[config.mk]
export PLATFORM = ihp-sg13g2
export DESIGN_NAME = int_arbiter
export DESIGN_NICKNAME = d
export VERILOG_FILES = /design/src/rtl/int_arb_pkg.sv /design/src/rtl/int_lvl_stack.sv /design/src/rtl/int_arbiter.sv
export SDC_FILE = /design/constraint.sdc
export NUM_CORES = 1
export LEC_CHECK = 0
export ABC_AREA = 1
export CAP_MARGIN = 20
export CORE_MARGIN = 30
export CORE_UTILIZATION = 55
export DETAILED_ROUTE_END_ITERATION = 6
export DONT_BUFFER_PORTS = 1
export PLACE_DENSITY = 0.74
export RECOVER_POWER = 50
export SYNTH_ARGS = -nofsm -noshare
export SYNTH_HDL_FRONTEND = slang
export SYNTH_SLANG_ARGS = --single-unit
[constraint.sdc]
create_clock -name clk -period 1.6 [get_ports clk]
set_clock_uncertainty 0.15 [all_clocks]
set_input_delay 0.32 -clock clk [delete_from_list [all_inputs] [get_ports clk]]
set_output_delay 0.32 -clock clk [all_outputs]
set_load 0.005 [all_outputs]
[src/rtl/int_arb_pkg.sv]
// int_arb_pkg
// Shared definitions for the interrupt arbiter:
//   arb_state_t  - FSM state encoding
//   DEF_*        - default sizing used by int_arbiter
//   lvl_none()   - background level code for a given number of IRQ lines
package int_arb_pkg;

  typedef enum logic [2:0] {
    ST_IDLE = 3'd0,
    ST_REQ  = 3'd1,
    ST_PUSH = 3'd2,
    ST_GAP  = 3'd3,
    ST_POP  = 3'd4,
    ST_DONE = 3'd5
  } arb_state_t;

  localparam int unsigned DEF_NUM_IRQ     = 4;
  localparam int unsigned DEF_ADDR_WIDTH  = 16;
  localparam int unsigned DEF_STACK_DEPTH = 8;
  localparam int unsigned DEF_TIMEOUT     = 64;

  // Level codes 0..NUM_IRQ-1 are IRQ priorities; NUM_IRQ means no ISR running.
  function automatic int unsigned lvl_none(input int unsigned num_irq);
    return num_irq;
  endfunction

endpackage

[src/rtl/int_lvl_stack.sv]
// int_lvl_stack
// LIFO of saved priority levels, one entry per nesting level.
// Ports:
//   clk, rst      clock, asynchronous active-low reset (empties the stack)
//   push, din     store din on top (ignored when full)
//   pop           discard top entry (ignored when empty)
//   top_lvl       current top entry (0 when empty)
//   count         number of stored entries
//   full, empty   occupancy flags
module int_lvl_stack
  import int_arb_pkg::*;
#(
  parameter int unsigned LVL_W = 3,
  parameter int unsigned DEPTH = 8,
  parameter int unsigned CNT_W = $clog2(DEPTH + 1)
) (
  input  logic             clk,
  input  logic             rst,
  input  logic             push,
  input  logic             pop,
  input  logic [LVL_W-1:0] din,
  output logic [LVL_W-1:0] top_lvl,
  output logic [CNT_W-1:0] count,
  output logic             full,
  output logic             empty
);

  localparam int unsigned AW = (DEPTH > 1) ? $clog2(DEPTH) : 1;

  logic [LVL_W-1:0] mem [DEPTH];
  logic [CNT_W-1:0] ptr;
  logic [AW-1:0]    wr_idx;
  logic [AW-1:0]    rd_idx;

  assign full   = (ptr == CNT_W'(DEPTH));
  assign empty  = (ptr == '0);
  assign wr_idx = AW'(ptr);
  assign rd_idx = AW'(ptr - 1'b1);
  assign count  = ptr;
  assign top_lvl = empty ? '0 : mem[rd_idx];

  always_ff @(posedge clk or negedge rst) begin
    if (!rst) begin
      ptr <= '0;
    end else if (push && !full) begin
      ptr <= ptr + 1'b1;
    end else if (pop && !empty) begin
      ptr <= ptr - 1'b1;
    end
  end

  // Entries above the pointer are don't-care, so the storage needs no reset.
  always_ff @(posedge clk) begin
    if (push && !full) begin
      mem[wr_idx] <= din;
    end
  end

endmodule

[src/rtl/int_arbiter.sv]
// int_arbiter
// Interrupt scheduler between the IRQ lines, AP_ctrl and the context stack.
// Latches IRQ rising edges, offers the highest-priority unmasked request that
// outranks the running level, strobes the context stack on accept/return and
// restores the previous level after a return.
// Ports:
//   clk, rst          clock, asynchronous active-low reset
//   irq, irq_mask     request lines (edge detected), per-line disable
//   int_req, int_vec  offer to AP_ctrl and its vector
//   int_ack           AP_ctrl takes the offer
//   ret_req           AP_ctrl return-from-interrupt pulse
//   int_set           push strobe to context stack
//   ret_valid         pop strobe to context stack, held until ctxt_rdy
//   ctxt_rdy          context stack finished restoring
//   resume            one-cycle pulse, AP_ctrl may resume
//   depth, cur_lvl    nesting depth, running level (NUM_IRQ = background)
//   overflow_err, underflow_err, ret_timeout_err   sticky error flags
// Build option: define INT_ARB_TIMEOUT_EN to abort a return after
// TIMEOUT_CYCLES cycles without ctxt_rdy; otherwise ret_timeout_err is 0.
//
// state | meaning
// IDLE  | waiting for a return or an eligible request
// REQ   | int_req offered with latched vector, waiting for int_ack / ret_req
// PUSH  | int_set pulse, level pushed, cur_lvl takes the new level
// GAP   | int_set low for one cycle before any further push
// POP   | ret_valid held until ctxt_rdy
// DONE  | resume pulse, level restored
module int_arbiter
  import int_arb_pkg::*;
#(
  parameter int unsigned NUM_IRQ        = DEF_NUM_IRQ,
  parameter int unsigned ADDR_WIDTH_MEM = DEF_ADDR_WIDTH,
  parameter int unsigned STACK_DEPTH    = DEF_STACK_DEPTH,
  parameter logic [ADDR_WIDTH_MEM-1:0] VEC_BASE   = 16'h0100,
  parameter logic [ADDR_WIDTH_MEM-1:0] VEC_STRIDE = 16'h0010,
  parameter int unsigned TIMEOUT_CYCLES = DEF_TIMEOUT
) (
  input  logic                               clk,
  input  logic                               rst,
  input  logic [NUM_IRQ-1:0]                 irq,
  input  logic [NUM_IRQ-1:0]                 irq_mask,
  output logic                               int_req,
  output logic [ADDR_WIDTH_MEM-1:0]          int_vec,
  input  logic                               int_ack,
  input  logic                               ret_req,
  output logic                               int_set,
  output logic                               ret_valid,
  input  logic                               ctxt_rdy,
  output logic                               resume,
  output logic [$clog2(STACK_DEPTH+1)-1:0]   depth,
  output logic [$clog2(NUM_IRQ+1)-1:0]       cur_lvl,
  output logic                               overflow_err,
  output logic                               underflow_err,
  output logic                               ret_timeout_err
);

  localparam int unsigned LVL_W = $clog2(NUM_IRQ + 1);
  localparam logic [LVL_W-1:0] LVL_NONE = LVL_W'(lvl_none(NUM_IRQ));

  if (TIMEOUT_CYCLES == 0) begin : g_timeout_check
    $error("int_arbiter: TIMEOUT_CYCLES must be at least 1");
  end

  arb_state_t         state;
  logic [NUM_IRQ-1:0] irq_q;
  logic [NUM_IRQ-1:0] irq_rise;
  logic [NUM_IRQ-1:0] pend;
  logic [NUM_IRQ-1:0] pend_clr;
  logic [LVL_W-1:0]   k_lat;

  logic               win_valid;
  logic [LVL_W-1:0]   win_idx;
  logic [ADDR_WIDTH_MEM-1:0] win_vec;
  logic               outranks;
  logic               eligible;
  logic               ovf_hit;

  logic               stk_push;
  logic               stk_pop;
  logic [LVL_W-1:0]   stk_top;
  logic               stk_full;
  logic               stk_empty;

  assign irq_rise = irq & ~irq_q;
  assign pend_clr = (state == ST_PUSH) ? (NUM_IRQ'(1) << k_lat) : '0;

  always_ff @(posedge clk or negedge rst) begin
    if (!rst) begin
      irq_q <= '0;
      pend  <= '0;
    end else begin
      irq_q <= irq;
      // A fresh edge on the line being pushed must not be lost.
      pend  <= (pend & ~pend_clr) | irq_rise;
    end
  end

  // Lowest index wins; scanning downward lets the last hit be the lowest.
  always_comb begin
    win_valid = 1'b0;
    win_idx   = '0;
    for (int i = NUM_IRQ - 1; i >= 0; i--) begin
      if (pend[i] && !irq_mask[i]) begin
        win_valid = 1'b1;
        win_idx   = LVL_W'(i);
      end
    end
  end

  assign win_vec  = VEC_BASE + VEC_STRIDE * ADDR_WIDTH_MEM'(win_idx);
  assign outranks = win_valid && (win_idx < cur_lvl);
  assign eligible = outranks && !stk_full;
  assign ovf_hit  = outranks && stk_full;

  assign stk_push = (state == ST_PUSH);
  assign stk_pop  = (state == ST_POP) && ctxt_rdy;

  int_lvl_stack #(
    .LVL_W (LVL_W),
    .DEPTH (STACK_DEPTH)
  ) u_lvl_stack (
    .clk     (clk),
    .rst     (rst),
    .push    (stk_push),
    .pop     (stk_pop),
    .din     (cur_lvl),
    .top_lvl (stk_top),
    .count   (depth),
    .full    (stk_full),
    .empty   (stk_empty)
  );

`ifdef INT_ARB_TIMEOUT_EN
  localparam int unsigned TO_W = $clog2(TIMEOUT_CYCLES + 1);
  localparam logic [TO_W-1:0] TO_LOAD = TO_W'(TIMEOUT_CYCLES - 1);
  logic [TO_W-1:0] to_cnt;
`else
  assign ret_timeout_err = 1'b0;
`endif

  always_ff @(posedge clk or negedge rst) begin
    if (!rst) begin
      state         <= ST_IDLE;
      k_lat         <= '0;
      cur_lvl       <= LVL_NONE;
      int_req       <= 1'b0;
      int_vec       <= '0;
      int_set       <= 1'b0;
      ret_valid     <= 1'b0;
      resume        <= 1'b0;
      overflow_err  <= 1'b0;
      underflow_err <= 1'b0;
`ifdef INT_ARB_TIMEOUT_EN
      to_cnt          <= '0;
      ret_timeout_err <= 1'b0;
`endif
    end else begin
      int_set <= 1'b0;
      resume  <= 1'b0;
      if (ovf_hit) begin
        overflow_err <= 1'b1;
      end
`ifdef INT_ARB_TIMEOUT_EN
      // Down-counter is parked at its load value outside POP.
      if (state != ST_POP) begin
        to_cnt <= TO_LOAD;
      end
`endif
      case (state)
        ST_IDLE: begin
          if (ret_req) begin
            if (stk_empty) begin
              underflow_err <= 1'b1;
            end else begin
              ret_valid <= 1'b1;
              state     <= ST_POP;
            end
          end else if (eligible) begin
            k_lat   <= win_idx;
            int_vec <= win_vec;
            int_req <= 1'b1;
            state   <= ST_REQ;
          end
        end
        ST_REQ: begin
          // A return takes precedence so a withdrawn offer stays pending.
          if (ret_req) begin
            int_req <= 1'b0;
            int_vec <= '0;
            if (stk_empty) begin
              underflow_err <= 1'b1;
              state         <= ST_IDLE;
            end else begin
              ret_valid <= 1'b1;
              state     <= ST_POP;
            end
          end else if (int_ack) begin
            int_req <= 1'b0;
            int_vec <= '0;
            int_set <= 1'b1;
            state   <= ST_PUSH;
          end
        end
        ST_PUSH: begin
          cur_lvl <= k_lat;
          state   <= ST_GAP;
        end
        ST_GAP: begin
          state <= ST_IDLE;
        end
        ST_POP: begin
          if (ctxt_rdy) begin
            ret_valid <= 1'b0;
            resume    <= 1'b1;
            cur_lvl   <= stk_top;
            state     <= ST_DONE;
          end
`ifdef INT_ARB_TIMEOUT_EN
          else if (to_cnt == '0) begin
            ret_valid       <= 1'b0;
            ret_timeout_err <= 1'b1;
            state           <= ST_IDLE;
          end else begin
            to_cnt <= to_cnt - 1'b1;
          end
`endif
        end
        ST_DONE: begin
          state <= ST_IDLE;
        end
        default: begin
          int_req   <= 1'b0;
          ret_valid <= 1'b0;
          state     <= ST_IDLE;
        end
      endcase
    end
  end

endmodule

Word level (Yosys, flattened, before mapping)
Memories as Yosys holds them, arrays and structs flattened. Index checks and enable logic that the tools add are counted.

Add/subtract/negate cells: 3. Magnitude comparators: 1. Equal/unequal tests: 14. Shift operators: 1. Mux-type cells: 43. Bitwise logic cells: 8. Reduce and logical (&&, ||, !) cells: 31.

Operators with widths (count): two-way mux 16 bit (4); two-way mux 3 bit (12); one-hot mux 16 bit (2 select lines) (1); two-way mux 1 bit (18); AND reduction 4 bit (4); two-way mux 4 bit (3); one-hot mux 3 bit (4 select lines) (1); adder 9 x 7 -> 10 bit (first input constant) (1); logical AND 1 bit (10); != test 3 bit (second input constant) (3); AND 4 bit (2); != test 2 bit (second input constant) (4); NOT 4 bit (2); equality test 3 x 2 -> 1 bit (second input constant) (2); equality test 3 bit (second input constant) (2); logical NOT 1 bit (6); one-hot mux 1 bit (3 select lines) (2); one-hot mux 3 bit (2 select lines) (1); AND reduction 3 bit (2); nonzero test 2 bit (3); adder 4 x 1 -> 4 bit (second input constant) (1); equality test 4 bit (second input constant) (1); logical NOT 4 bit (1); OR 4 bit (1); 12 further kinds (14).

Register bits: 43. RAM bits: 24. Input bits: 13. Output and inout port bits: 30. Word-level logic and storage cells: 115. Memories: 1.

Memories: u_lvl_stack.mem (depth 8, width 3, rd ports 1, clocked after memory_dff 0, wr ports 1, RTL line int_lvl_stack.sv:30) `logic [LVL_W-1:0] mem [DEPTH];`.

Logic depth before layout (Yosys ltp)
Gate-level depths: netlist of run 1.

Depth in word-level cells: 12. Gate-level depth with buffers: 12. Gate-level depth less buffers: 12.

Modules after synthesis
Synthesis of run 1 repeated with hierarchy kept, for this count alone.

Cell total of the unflattened synthesis: 334. Area, all modules: 4949.4 um2.

Modules (own cells, without submodules): int_lvl_stack (times used 1, cells each 178, area an instance 2674.2 um2, seq. area each 1371.7 um2); int_arbiter (times used 1, cells each 156, area an instance 2275.2 um2, seq. area each 1224.7 um2).

Least setup slack after synthesis of run 1
OpenSTA, ideal clock, no wires.

Path kind: input-to-reg. Start: input irq_mask[2]. End: register k_lat[0]. Setup time: 121 ps. Data arrival time: 975 ps. Data required time: 1329 ps. Path slack: 355 ps. Cell stages on the path: 12. Buffers on the path: 0. Cell sequence: inv_1 -> nand2_1 -> nand2_1 -> nand2_1 -> nand2_1 -> nand3_1 -> nand2_1 -> nand3_1 -> inv_1 -> nand2_1 -> nand2_1 -> nand2_1.

Word-level cells in the longest chain between the ends: 9. Elaborated cells between the ends (all ways): 12. Those cells by class: order compare (1); mux (6); reduce/logical (5).

RTL lines: start, declared (RTL line int_arbiter.sv:41) `input logic [NUM_IRQ-1:0] irq_mask,`; logical NOT 1 bit * (RTL line int_arbiter.sv:103) `if (pend[i] && !irq_mask[i]) begin`; logical AND 1 bit * (RTL line int_arbiter.sv:103); two-way mux 3 bit (3 in series) (RTL line int_arbiter.sv:103); less-than comparator 3 bit (RTL line int_arbiter.sv:111) `assign outranks = win_valid && (win_idx < cur_lvl);`; logical AND 1 bit (RTL line int_arbiter.sv:111); logical AND 1 bit (RTL line int_arbiter.sv:112) `assign eligible = outranks && !stk_full;`; AND reduction 3 bit (no line); end signal, assigned (RTL line int_arbiter.sv:179) `k_lat <= win_idx;`; end, declared (RTL line int_arbiter.sv:69) `logic [LVL_W-1:0] k_lat;`.

Every way passes the cells marked *; elsewhere a longest branch is shown, timed or not. A chain may end at the register's enable or synchronous reset.

Final worst setup path of run 1
Start: register state[2]. End: memory u_lvl_stack.mem[7][1].

Word-level cells in the longest chain between the ends: 4.

RTL lines: start, declared (RTL line int_arbiter.sv:64) `arb_state_t state;`; start signal, assigned (RTL line int_arbiter.sv:143) `state <= ST_IDLE;`; start signal, assigned (RTL line int_arbiter.sv:176) `state <= ST_POP;`; start signal, assigned (RTL line int_arbiter.sv:182) `state <= ST_REQ;`; equality test 3 x 2 -> 1 bit (RTL line int_arbiter.sv:115) `assign stk_push = (state == ST_PUSH);`; logical AND 1 bit (RTL line int_lvl_stack.sv:54) `if (push && !full) begin`; two-way mux 1 bit (RTL line int_lvl_stack.sv:54); two-way mux 1 bit (not written as such) (RTL line int_lvl_stack.sv:55) `mem[wr_idx] <= din;`; end, declared (RTL line int_lvl_stack.sv:30).

Every way passes these cells.

==> results of run 1 <==
-- worst max path at each step --
stage                           start                    end  slack [ns]  cells past startpoint
after floorplan           irq_mask[2]               k_lat[0]        0.35                     12
after global placement    irq_mask[2]               k_lat[1]        0.18                     12
after detailed placement  irq_mask[2]               k_lat[1]        0.19                     12
after CTS                    state[2]  u_lvl_stack.mem[7][1]        0.20                      7
after global routing         state[2]  u_lvl_stack.mem[7][0]        0.09                      7
final                        state[2]  u_lvl_stack.mem[7][1]        0.19                      7
-- cells by family after synthesis --
kind of cell              Yosys count  synth area share (%)
AOI/OAI and AO/OA                  60                  12.3
xor gates and xnor gates            3                 0.924
buffers and inverters              53                  7.39
DFF                                53                  55.1
other                               2                 0.308
and+or+nand+nor                   134                  24.0
-- registers in the layout (all words and copies together), names as in the netlist --
register,count
cur_lvl,3
int_req,1
int_set,1
int_vec,3
irq_q,4
k_lat,2
overflow_err,1
pend,4
resume,1
ret_valid,1
state,3
u_lvl_stack.count,4
u_lvl_stack.mem,24
underflow_err,1
-- placed cells by master, fill, tap and decap left out --
cell	count
inv_4	1
nor3_2	3
nor2b_1	3
a221oi_1	2
tiehi	24
inv_2	4
inv_1	34
nor2_2	7
nand3b_1	2
nand2b_1	8
nor3_1	2
xnor2_1	3
dlygate4sd3_1	5
nand4_1	4
a21o_1	2
o21ai_1	28
a22oi_1	9
nor4_1	2
nor2_1	33
a21oi_1	19
buf_1	10
nand2_1	49
nand2_2	6
dfrbpq_1	53
tielo	14
buf_4	9
nand3_1	15
-- per-layer routing --
| layer | vias up | part of all wire [%] | global-route usage, % |
|---|---|---|---|
| Metal1 | 1076 | - | - |
| Metal2 | 923 | 51 | 12.6 |
| Metal3 | 34 | 47 | 8.26 |
| Metal4 | 0 | 1.8 | 0 |
| Metal5 | - | 0 | 0 |
-- power by group through the flow --
stage                     logic [W]  registers, W  clock network (W)
after floorplan            0.000902       0.00259                  0
after global placement      0.00112       0.00267                  0
after detailed placement    0.00116       0.00268                  0
after CTS                   0.00117       0.00266           0.000509
after global routing        0.00134       0.00269           0.000549
final                       0.00119       0.00265           0.000495
-- per-stage QoR --
stage          cells  hold slack [ns]  utilization (%)  worst slack [ns]
3_3_place_gp     334           0.0955             58.7             0.180
3_5_place_dp     334            0.101             58.7             0.192
4_1_cts          350          0.00176             61.2             0.198
2_1_floorplan    341           0.0944                -             0.355
5_1_grt          351           0.0165             61.4            0.0863
6_report         351           0.0219             61.4             0.186
-- critical path, cell delays in order, from the launching register on --
cell	delay (ns)
dfrbpq_1	0.20
nand2b_1	0.12
nor2_2	0.16
inv_2	0.11
nor2_2	0.11
nand3_1	0.16
buf_1	0.17
o21ai_1	0.10
-- synth_stat cells, drive strengths merged --
library cell	count
nand2	55
dfrbpq	53
nor2	40
inv	36
o21ai	28
a21oi	19
buf	17
nand3	15
a22oi	9
nand2b	8
nor3	5
nand4	4
nor2b	3
xnor2	3
a21o	2
a221oi	2
nand3b	2
nor4	2
tiehi	1
tielo	1
-- repair_timing --
action / in CTS / in global routing
endpoints found under the hold margin: 4 / 1
setup buffers: 0 / 0
hold buffers: 4 / 1
resized for setup: 0 / 0
-- layout make-up --
cell class              count  area share [%]
clock inverters             3           0.318
tie cells                  38            5.37
flip-flops and latches     53            50.6
inverters                  36            4.06
multi-input cells         197            34.1
clock buffers               9            2.54
repair buffers             15            3.00
==> run_results.csv, run 1 <==
group,metric,value,unit
setup_path,reg2reg_depth,7,
setup_path,regToRegSetupSlack,0.19,ns
timing,min_period,1.41,ns
setup_path,crit_type,"reg2reg",
clock_network,path_clk_slew,0.05,ns
yosys,ys_warn_count,1,
pwr,report.power.total,0.00433,W
pwr,power_frac_clock,11.4,%
setup_path,critical_path.endpoint_type,"register",
timing,finalHoldViolCount,0,
timing,final.setup.tns,0,ns
pwr,pwr_density_cell,843,nW/um^2
yosys,ys_seq_elements,53,
pwr,seq_power_share,61.1,%
timing,max_freq,0.707,GHz
drt,metal3_length,4.03,mm
drt,drc_errors,0,
place,io_buffers,0,
drt,detail_route.wirelength,8.57,mm
yosys,synth_top_area_share,55.1,%
place,place.gp.congestion,0.515,
setup_path,critPathLaunchType,"register",
grt,grt_pass1_vias,2082,
setup_path,arrival,1.37,ns
floorplanning,taps,0,
floorplanning,ios,43,
cells_and_area,fin_nets,363,
grt,grt_first_pass_wirelength,13.2,mm
setup_path,timing.rr.end,"u_lvl_stack.mem[7][1]",
timing,slew_viol_final,0,
clock_network,clk_latency,0.24,ns
pwr,cellLeakagePower,220,nW
yosys,postSynthCellCount,305,
drt,ant_nets,0,
clock_network,htreeDepth,3,
cells_and_area,design_area,5130,sq um
yosys,syn_avg_cell_area,15.4,sq um
timing,drv_fanout,0,
floorplanning,die_h,153,microns
clock_network,root_buffer,"buf_4",
run_status,run_status,"finished, final reports clean",
grt,grt_overflow_total,0,
drt,metal4_length,151,microns
yosys,synth_largest_area_cell,"dfrbpq_1",
timing,rsz0062_at_grt,"no",
clock_network,cts_tree,"built",
timing,period_share,88.4,%
drt,vias,2033,
clock_network,cts_sinks,53,
place,placed_area,4910,sq um
grt,grt_max_degree,30,
yosys,synthDistinctLibCells,26,
place,dp.final_hpwl,6.62,mm
yosys,ys_seq_area_share,55.1,%
cells_and_area,syn2layout_area_growth,8.97,%
clock_network,cts_buffer_depth,2,
setup_path,cp.required,1.56,ns
cells_and_area,multi_input_area,1750,sq um
pwr,combPwrFrac,27.5,%
yosys,synth_area_leaders,"dfrbpq_1 (55%), nand2_1 (7.5%), o21ai_1 (5.4%), nor2_1 (5.1%), a21oi_1 (3.7%)",
setup_path,reg2reg_from,"state[2]",
floorplanning,die-area,23300,sq um
floorplanning,die_w,153,microns
timing,setup_viol,0,
cells_and_area,fillers,447,
pwr,peakVddDrop,5330,uV
floorplanning,start_util,56.4,%
timing,tightest_slew,0.240,ns
grt,grt_usage,5.09,%
drt,via_per_inst,5.79,
cells_and_area,final-seq-area,2600,sq um
setup_path,crit_fanout,6,
timing,slew_headroom,90.4,%
pwr,swShare,29.5,%
min_path,hold_path.class,"in2async",
drt,dr.pass1.iters,4,
run,max_cap_viol_count,0,
yosys,syn_area,4710,sq um
floorplanning,core,8360,sq um
drt,wl_per_cell,24.4,microns
floorplanning,rows,24,
drt,drt_iter0_drc,115,
clock_network,cts_inserted_buffers,9,
pwr,power_switching,0.00128,W
drt,wirelength_metal2,4.39,mm
cells_and_area,drive_gt1_share,8.55,%
grt,antenna_found_initial,0,
cells_and_area,antennaDiodeCount,0,
pwr,p_int,0.00305,W
Note: power is estimated with default switching activity, not from simulation.
==> inputs of run 2 (changes only) <==
--- a/config.mk
+++ b/config.mk
@@ -11,8 +11,9 @@
 export CORE_UTILIZATION = 55
 export DETAILED_ROUTE_END_ITERATION = 6
 export DONT_BUFFER_PORTS = 1
-export PLACE_DENSITY = 0.74
+export PLACE_DENSITY = 0.73
 export RECOVER_POWER = 50
 export SYNTH_ARGS = -nofsm -noshare
 export SYNTH_HDL_FRONTEND = slang
+export SYNTH_HIERARCHICAL = 1
 export SYNTH_SLANG_ARGS = --single-unit
==> run 2 against run 1 <==
  * Sequential power hardly changed
  * Combinational power is 6% higher
  * Flip-flop and latch count stayed put
  * Highest routed layer is now Metal5
  * Largest cell class unchanged
==> run_results.csv, run 2 <==
group,metric,value,unit
run_status,run_status,"finished, final reports clean",
place,io_buffers,0,
grt,grt_max_degree,30,
timing,final.setup.tns,0,ns
setup_path,crit_fanout,6,
cells_and_area,antennaDiodeCount,0,
grt,grt_first_pass_wirelength,13.8,mm
drt,dr.pass1.iters,4,
clock_network,cts_buffer_depth,2,
cells_and_area,syn2layout_area_growth,7.73,%
pwr,cellLeakagePower,243,nW
clock_network,cts-resized-gates,0,
setup_path,crit_start,"u_lvl_stack/count[1]",
timing,drv_fanout,0,
grt,grt_pass1_vias,2200,
clock_network,htreeDepth,3,
yosys,synth_top_area_share,52.5,%
timing,finalHoldViolCount,0,
place,place.gp.congestion,0.514,
drt,wl_per_cell,23.3,microns
clock_network,cts_sinks,53,
drt,via_per_inst,5.72,
pwr,peakVddDrop,7010,uV
cells_and_area,largest_register_ffs,24,
run,max_cap_viol_count,0,
timing,min_period,1.45,ns
setup_path,reg2reg_from,"u_lvl_stack/count[1]",
yosys,synth-compound-area-share,12.0,%
drt,metal3_length,4.08,mm
setup_path,critPathLaunchType,"register",
yosys,synthDistinctLibCells,29,
timing,slew_headroom,88.6,%
setup_path,crit_type,"reg2reg",
cells_and_area,final_cell_mix,"nand2_1 (78), dfrbpq_1 (53), o21ai_1 (43)",
floorplanning,die-area,24000,sq um
grt,grt_overflow_total,0,
clock_network,clk_latency,0.24,ns
timing,rsz0062_at_grt,"no",
timing,setup_viol,0,
setup_path,critical_path.endpoint_type,"register",
drt,wirelength_metal2,4.55,mm
cells_and_area,regMostFlops,"u_lvl_stack/mem",
cells_and_area,layout_commonest_cell,"nand2_1",
pwr,report.power.total,0.00439,W
timing,max_freq,0.689,GHz
yosys,ys_seq_area_share,52.5,%
drt,drt_iter0_drc,102,
timing,period_share,90.7,%
yosys,ys_seq_elements,53,
cells_and_area,multi_input_area,1910,sq um
yosys,syn_avg_cell_area,14.8,sq um
yosys,synth_largest_area_cell,"dfrbpq_1",
clock_network,cts_tree,"built",
yosys,synth-simple-area-share,26.1,%
yosys,ys_warn_count,4,
yosys,synth_comb_area_leader,"simple AND/OR/NAND/NOR gates",
clock_network,root_buffer,"buf_4",
floorplanning,core,8940,sq um
drt,vias,2185,
timing,tightest_slew,0.285,ns
setup_path,arrival,1.42,ns
yosys,synthFlopType,"dfrbpq_1",
yosys,syn_area,4950,sq um
clock_network,path_clk_slew,0.05,ns
place,dp.final_hpwl,7.10,mm
setup_path,cp.required,1.57,ns
yosys,muxShareOfSynthArea,0,%
yosys,yosys-top-cells-count,"nand2_1 (78), dfrbpq_1 (53), o21ai_1 (43)",
floorplanning,start_util,55.4,%
yosys,postSynthCellCount,334,
floorplanning,ios,43,
floorplanning,die_w,155,microns
grt,grt_usage,5.16,%
floorplanning,rows,25,
drt,ant_nets,0,
clock_network,cts_inserted_buffers,9,
cells_and_area,fin_nets,394,
drt,detail_route.wirelength,8.89,mm
yosys,yosysMostFrequentCell,"nand2_1",
drt,drc_errors,0,
timing,slew_viol_final,0,
min_path,hold_path.class,"in2async",
grt,antenna_found_initial,0,
setup_path,reg2reg_depth,9,
cells_and_area,fillers,497,
floorplanning,taps,0,
yosys,synth_area_leaders,"dfrbpq_1 (52%), nand2_1 (11%), o21ai_1 (7.9%), nand3_1 (4.4%), inv_1 (4.0%)",
pwr,pwr_density_cell,824,nW/um^2
yosys,synth_xor_area_share,0.587,%
floorplanning,die_h,155,microns
cells_and_area,drive_gt1_share,8.12,%
cells_and_area,final-seq-area,2600,sq um
drt,metal4_length,240,microns
[run 2: cell types whose count changed in the layout (fill, tap and decap cells not counted), sizes merged, moves of 4 or more]
cell and change:
a21oi -9, inv +4, nand2 +36, nand3 +9, nor2 -20, nor2b +4, o21ai +15
[run 2: power by group]
group / switching (W) / total (W) / internal [W]
logic: 0.000797 / 0.00126 / 0.000461
clock network: 0.000278 / 0.000491 / 0.000213
registers: 0.000240 / 0.00264 / 0.00240
[run 2: per-stage QoR]
stage / utilization (%) / hold slack [ns] / worst slack (ns) / area [sq um] / instances
finish: 59.7 / 0.0298 / 0.148 / 5330 / 382
global route: 59.7 / 0.00654 / 0.000573 / 5330 / 382
CTS: 59.6 / 0.00809 / 0.157 / 5320 / 381
detailed placement: 57.2 / 0.0989 / 0.162 / 5110 / 365
global placement: 57.2 / 0.0968 / 0.220 / 5110 / 365
floorplan: - / 0.0944 / 0.192 / 5210 / 370
[run 2: layout make-up]
type                       instances  area share (%)
sequential                        53            48.7
multi-input combinational        221            35.8
tie                               38            5.17
inverter                          40            4.29
timing repair buffer              18            3.30
clock buffer                       9            2.45
clock inverter                     3           0.306
[run 2: critical path: stages (launching register included)]
cell      delay, ns
dfrbpq_1       0.26
nor2_2         0.16
nand3_1        0.26
inv_1          0.09
nor2_1         0.06
nand3_1        0.07
nand2_1        0.09
nand3_1        0.09
nand2_1        0.06
nand2_1        0.03
[run 2: layer usage]
layer	GRT usage [%]	part of all wire [%]	vias up
Metal2	12.9	51	970
Metal5	0	0.16	-
Metal4	0	2.7	2
Metal1	-	-	1162
Metal3	8.20	46	51
[run 2: final timing paths]
check / slack [ns] / endpoint
max: 0.15 / int_vec[4]
min: 0.03 / int_vec[5]
max reg2reg: 0.15 / int_vec[4]
min reg2reg: 0.11 / pend[2]
max in group asynchronous: 1.24 / pend[2]
min in group clk: 0.03 / pend[1]
[run 2: kinds of logic after synthesis]
group	Yosys count
xor+xnor	2
compound gates	63
simple gates	156
flops	53
buf+inv	58
other cells	2
[run 2: timing repair]
action	4_1_cts	5_1_grt
hold buffers	4	1
hold endpoints to repair	4	1
setup buffers	0	0
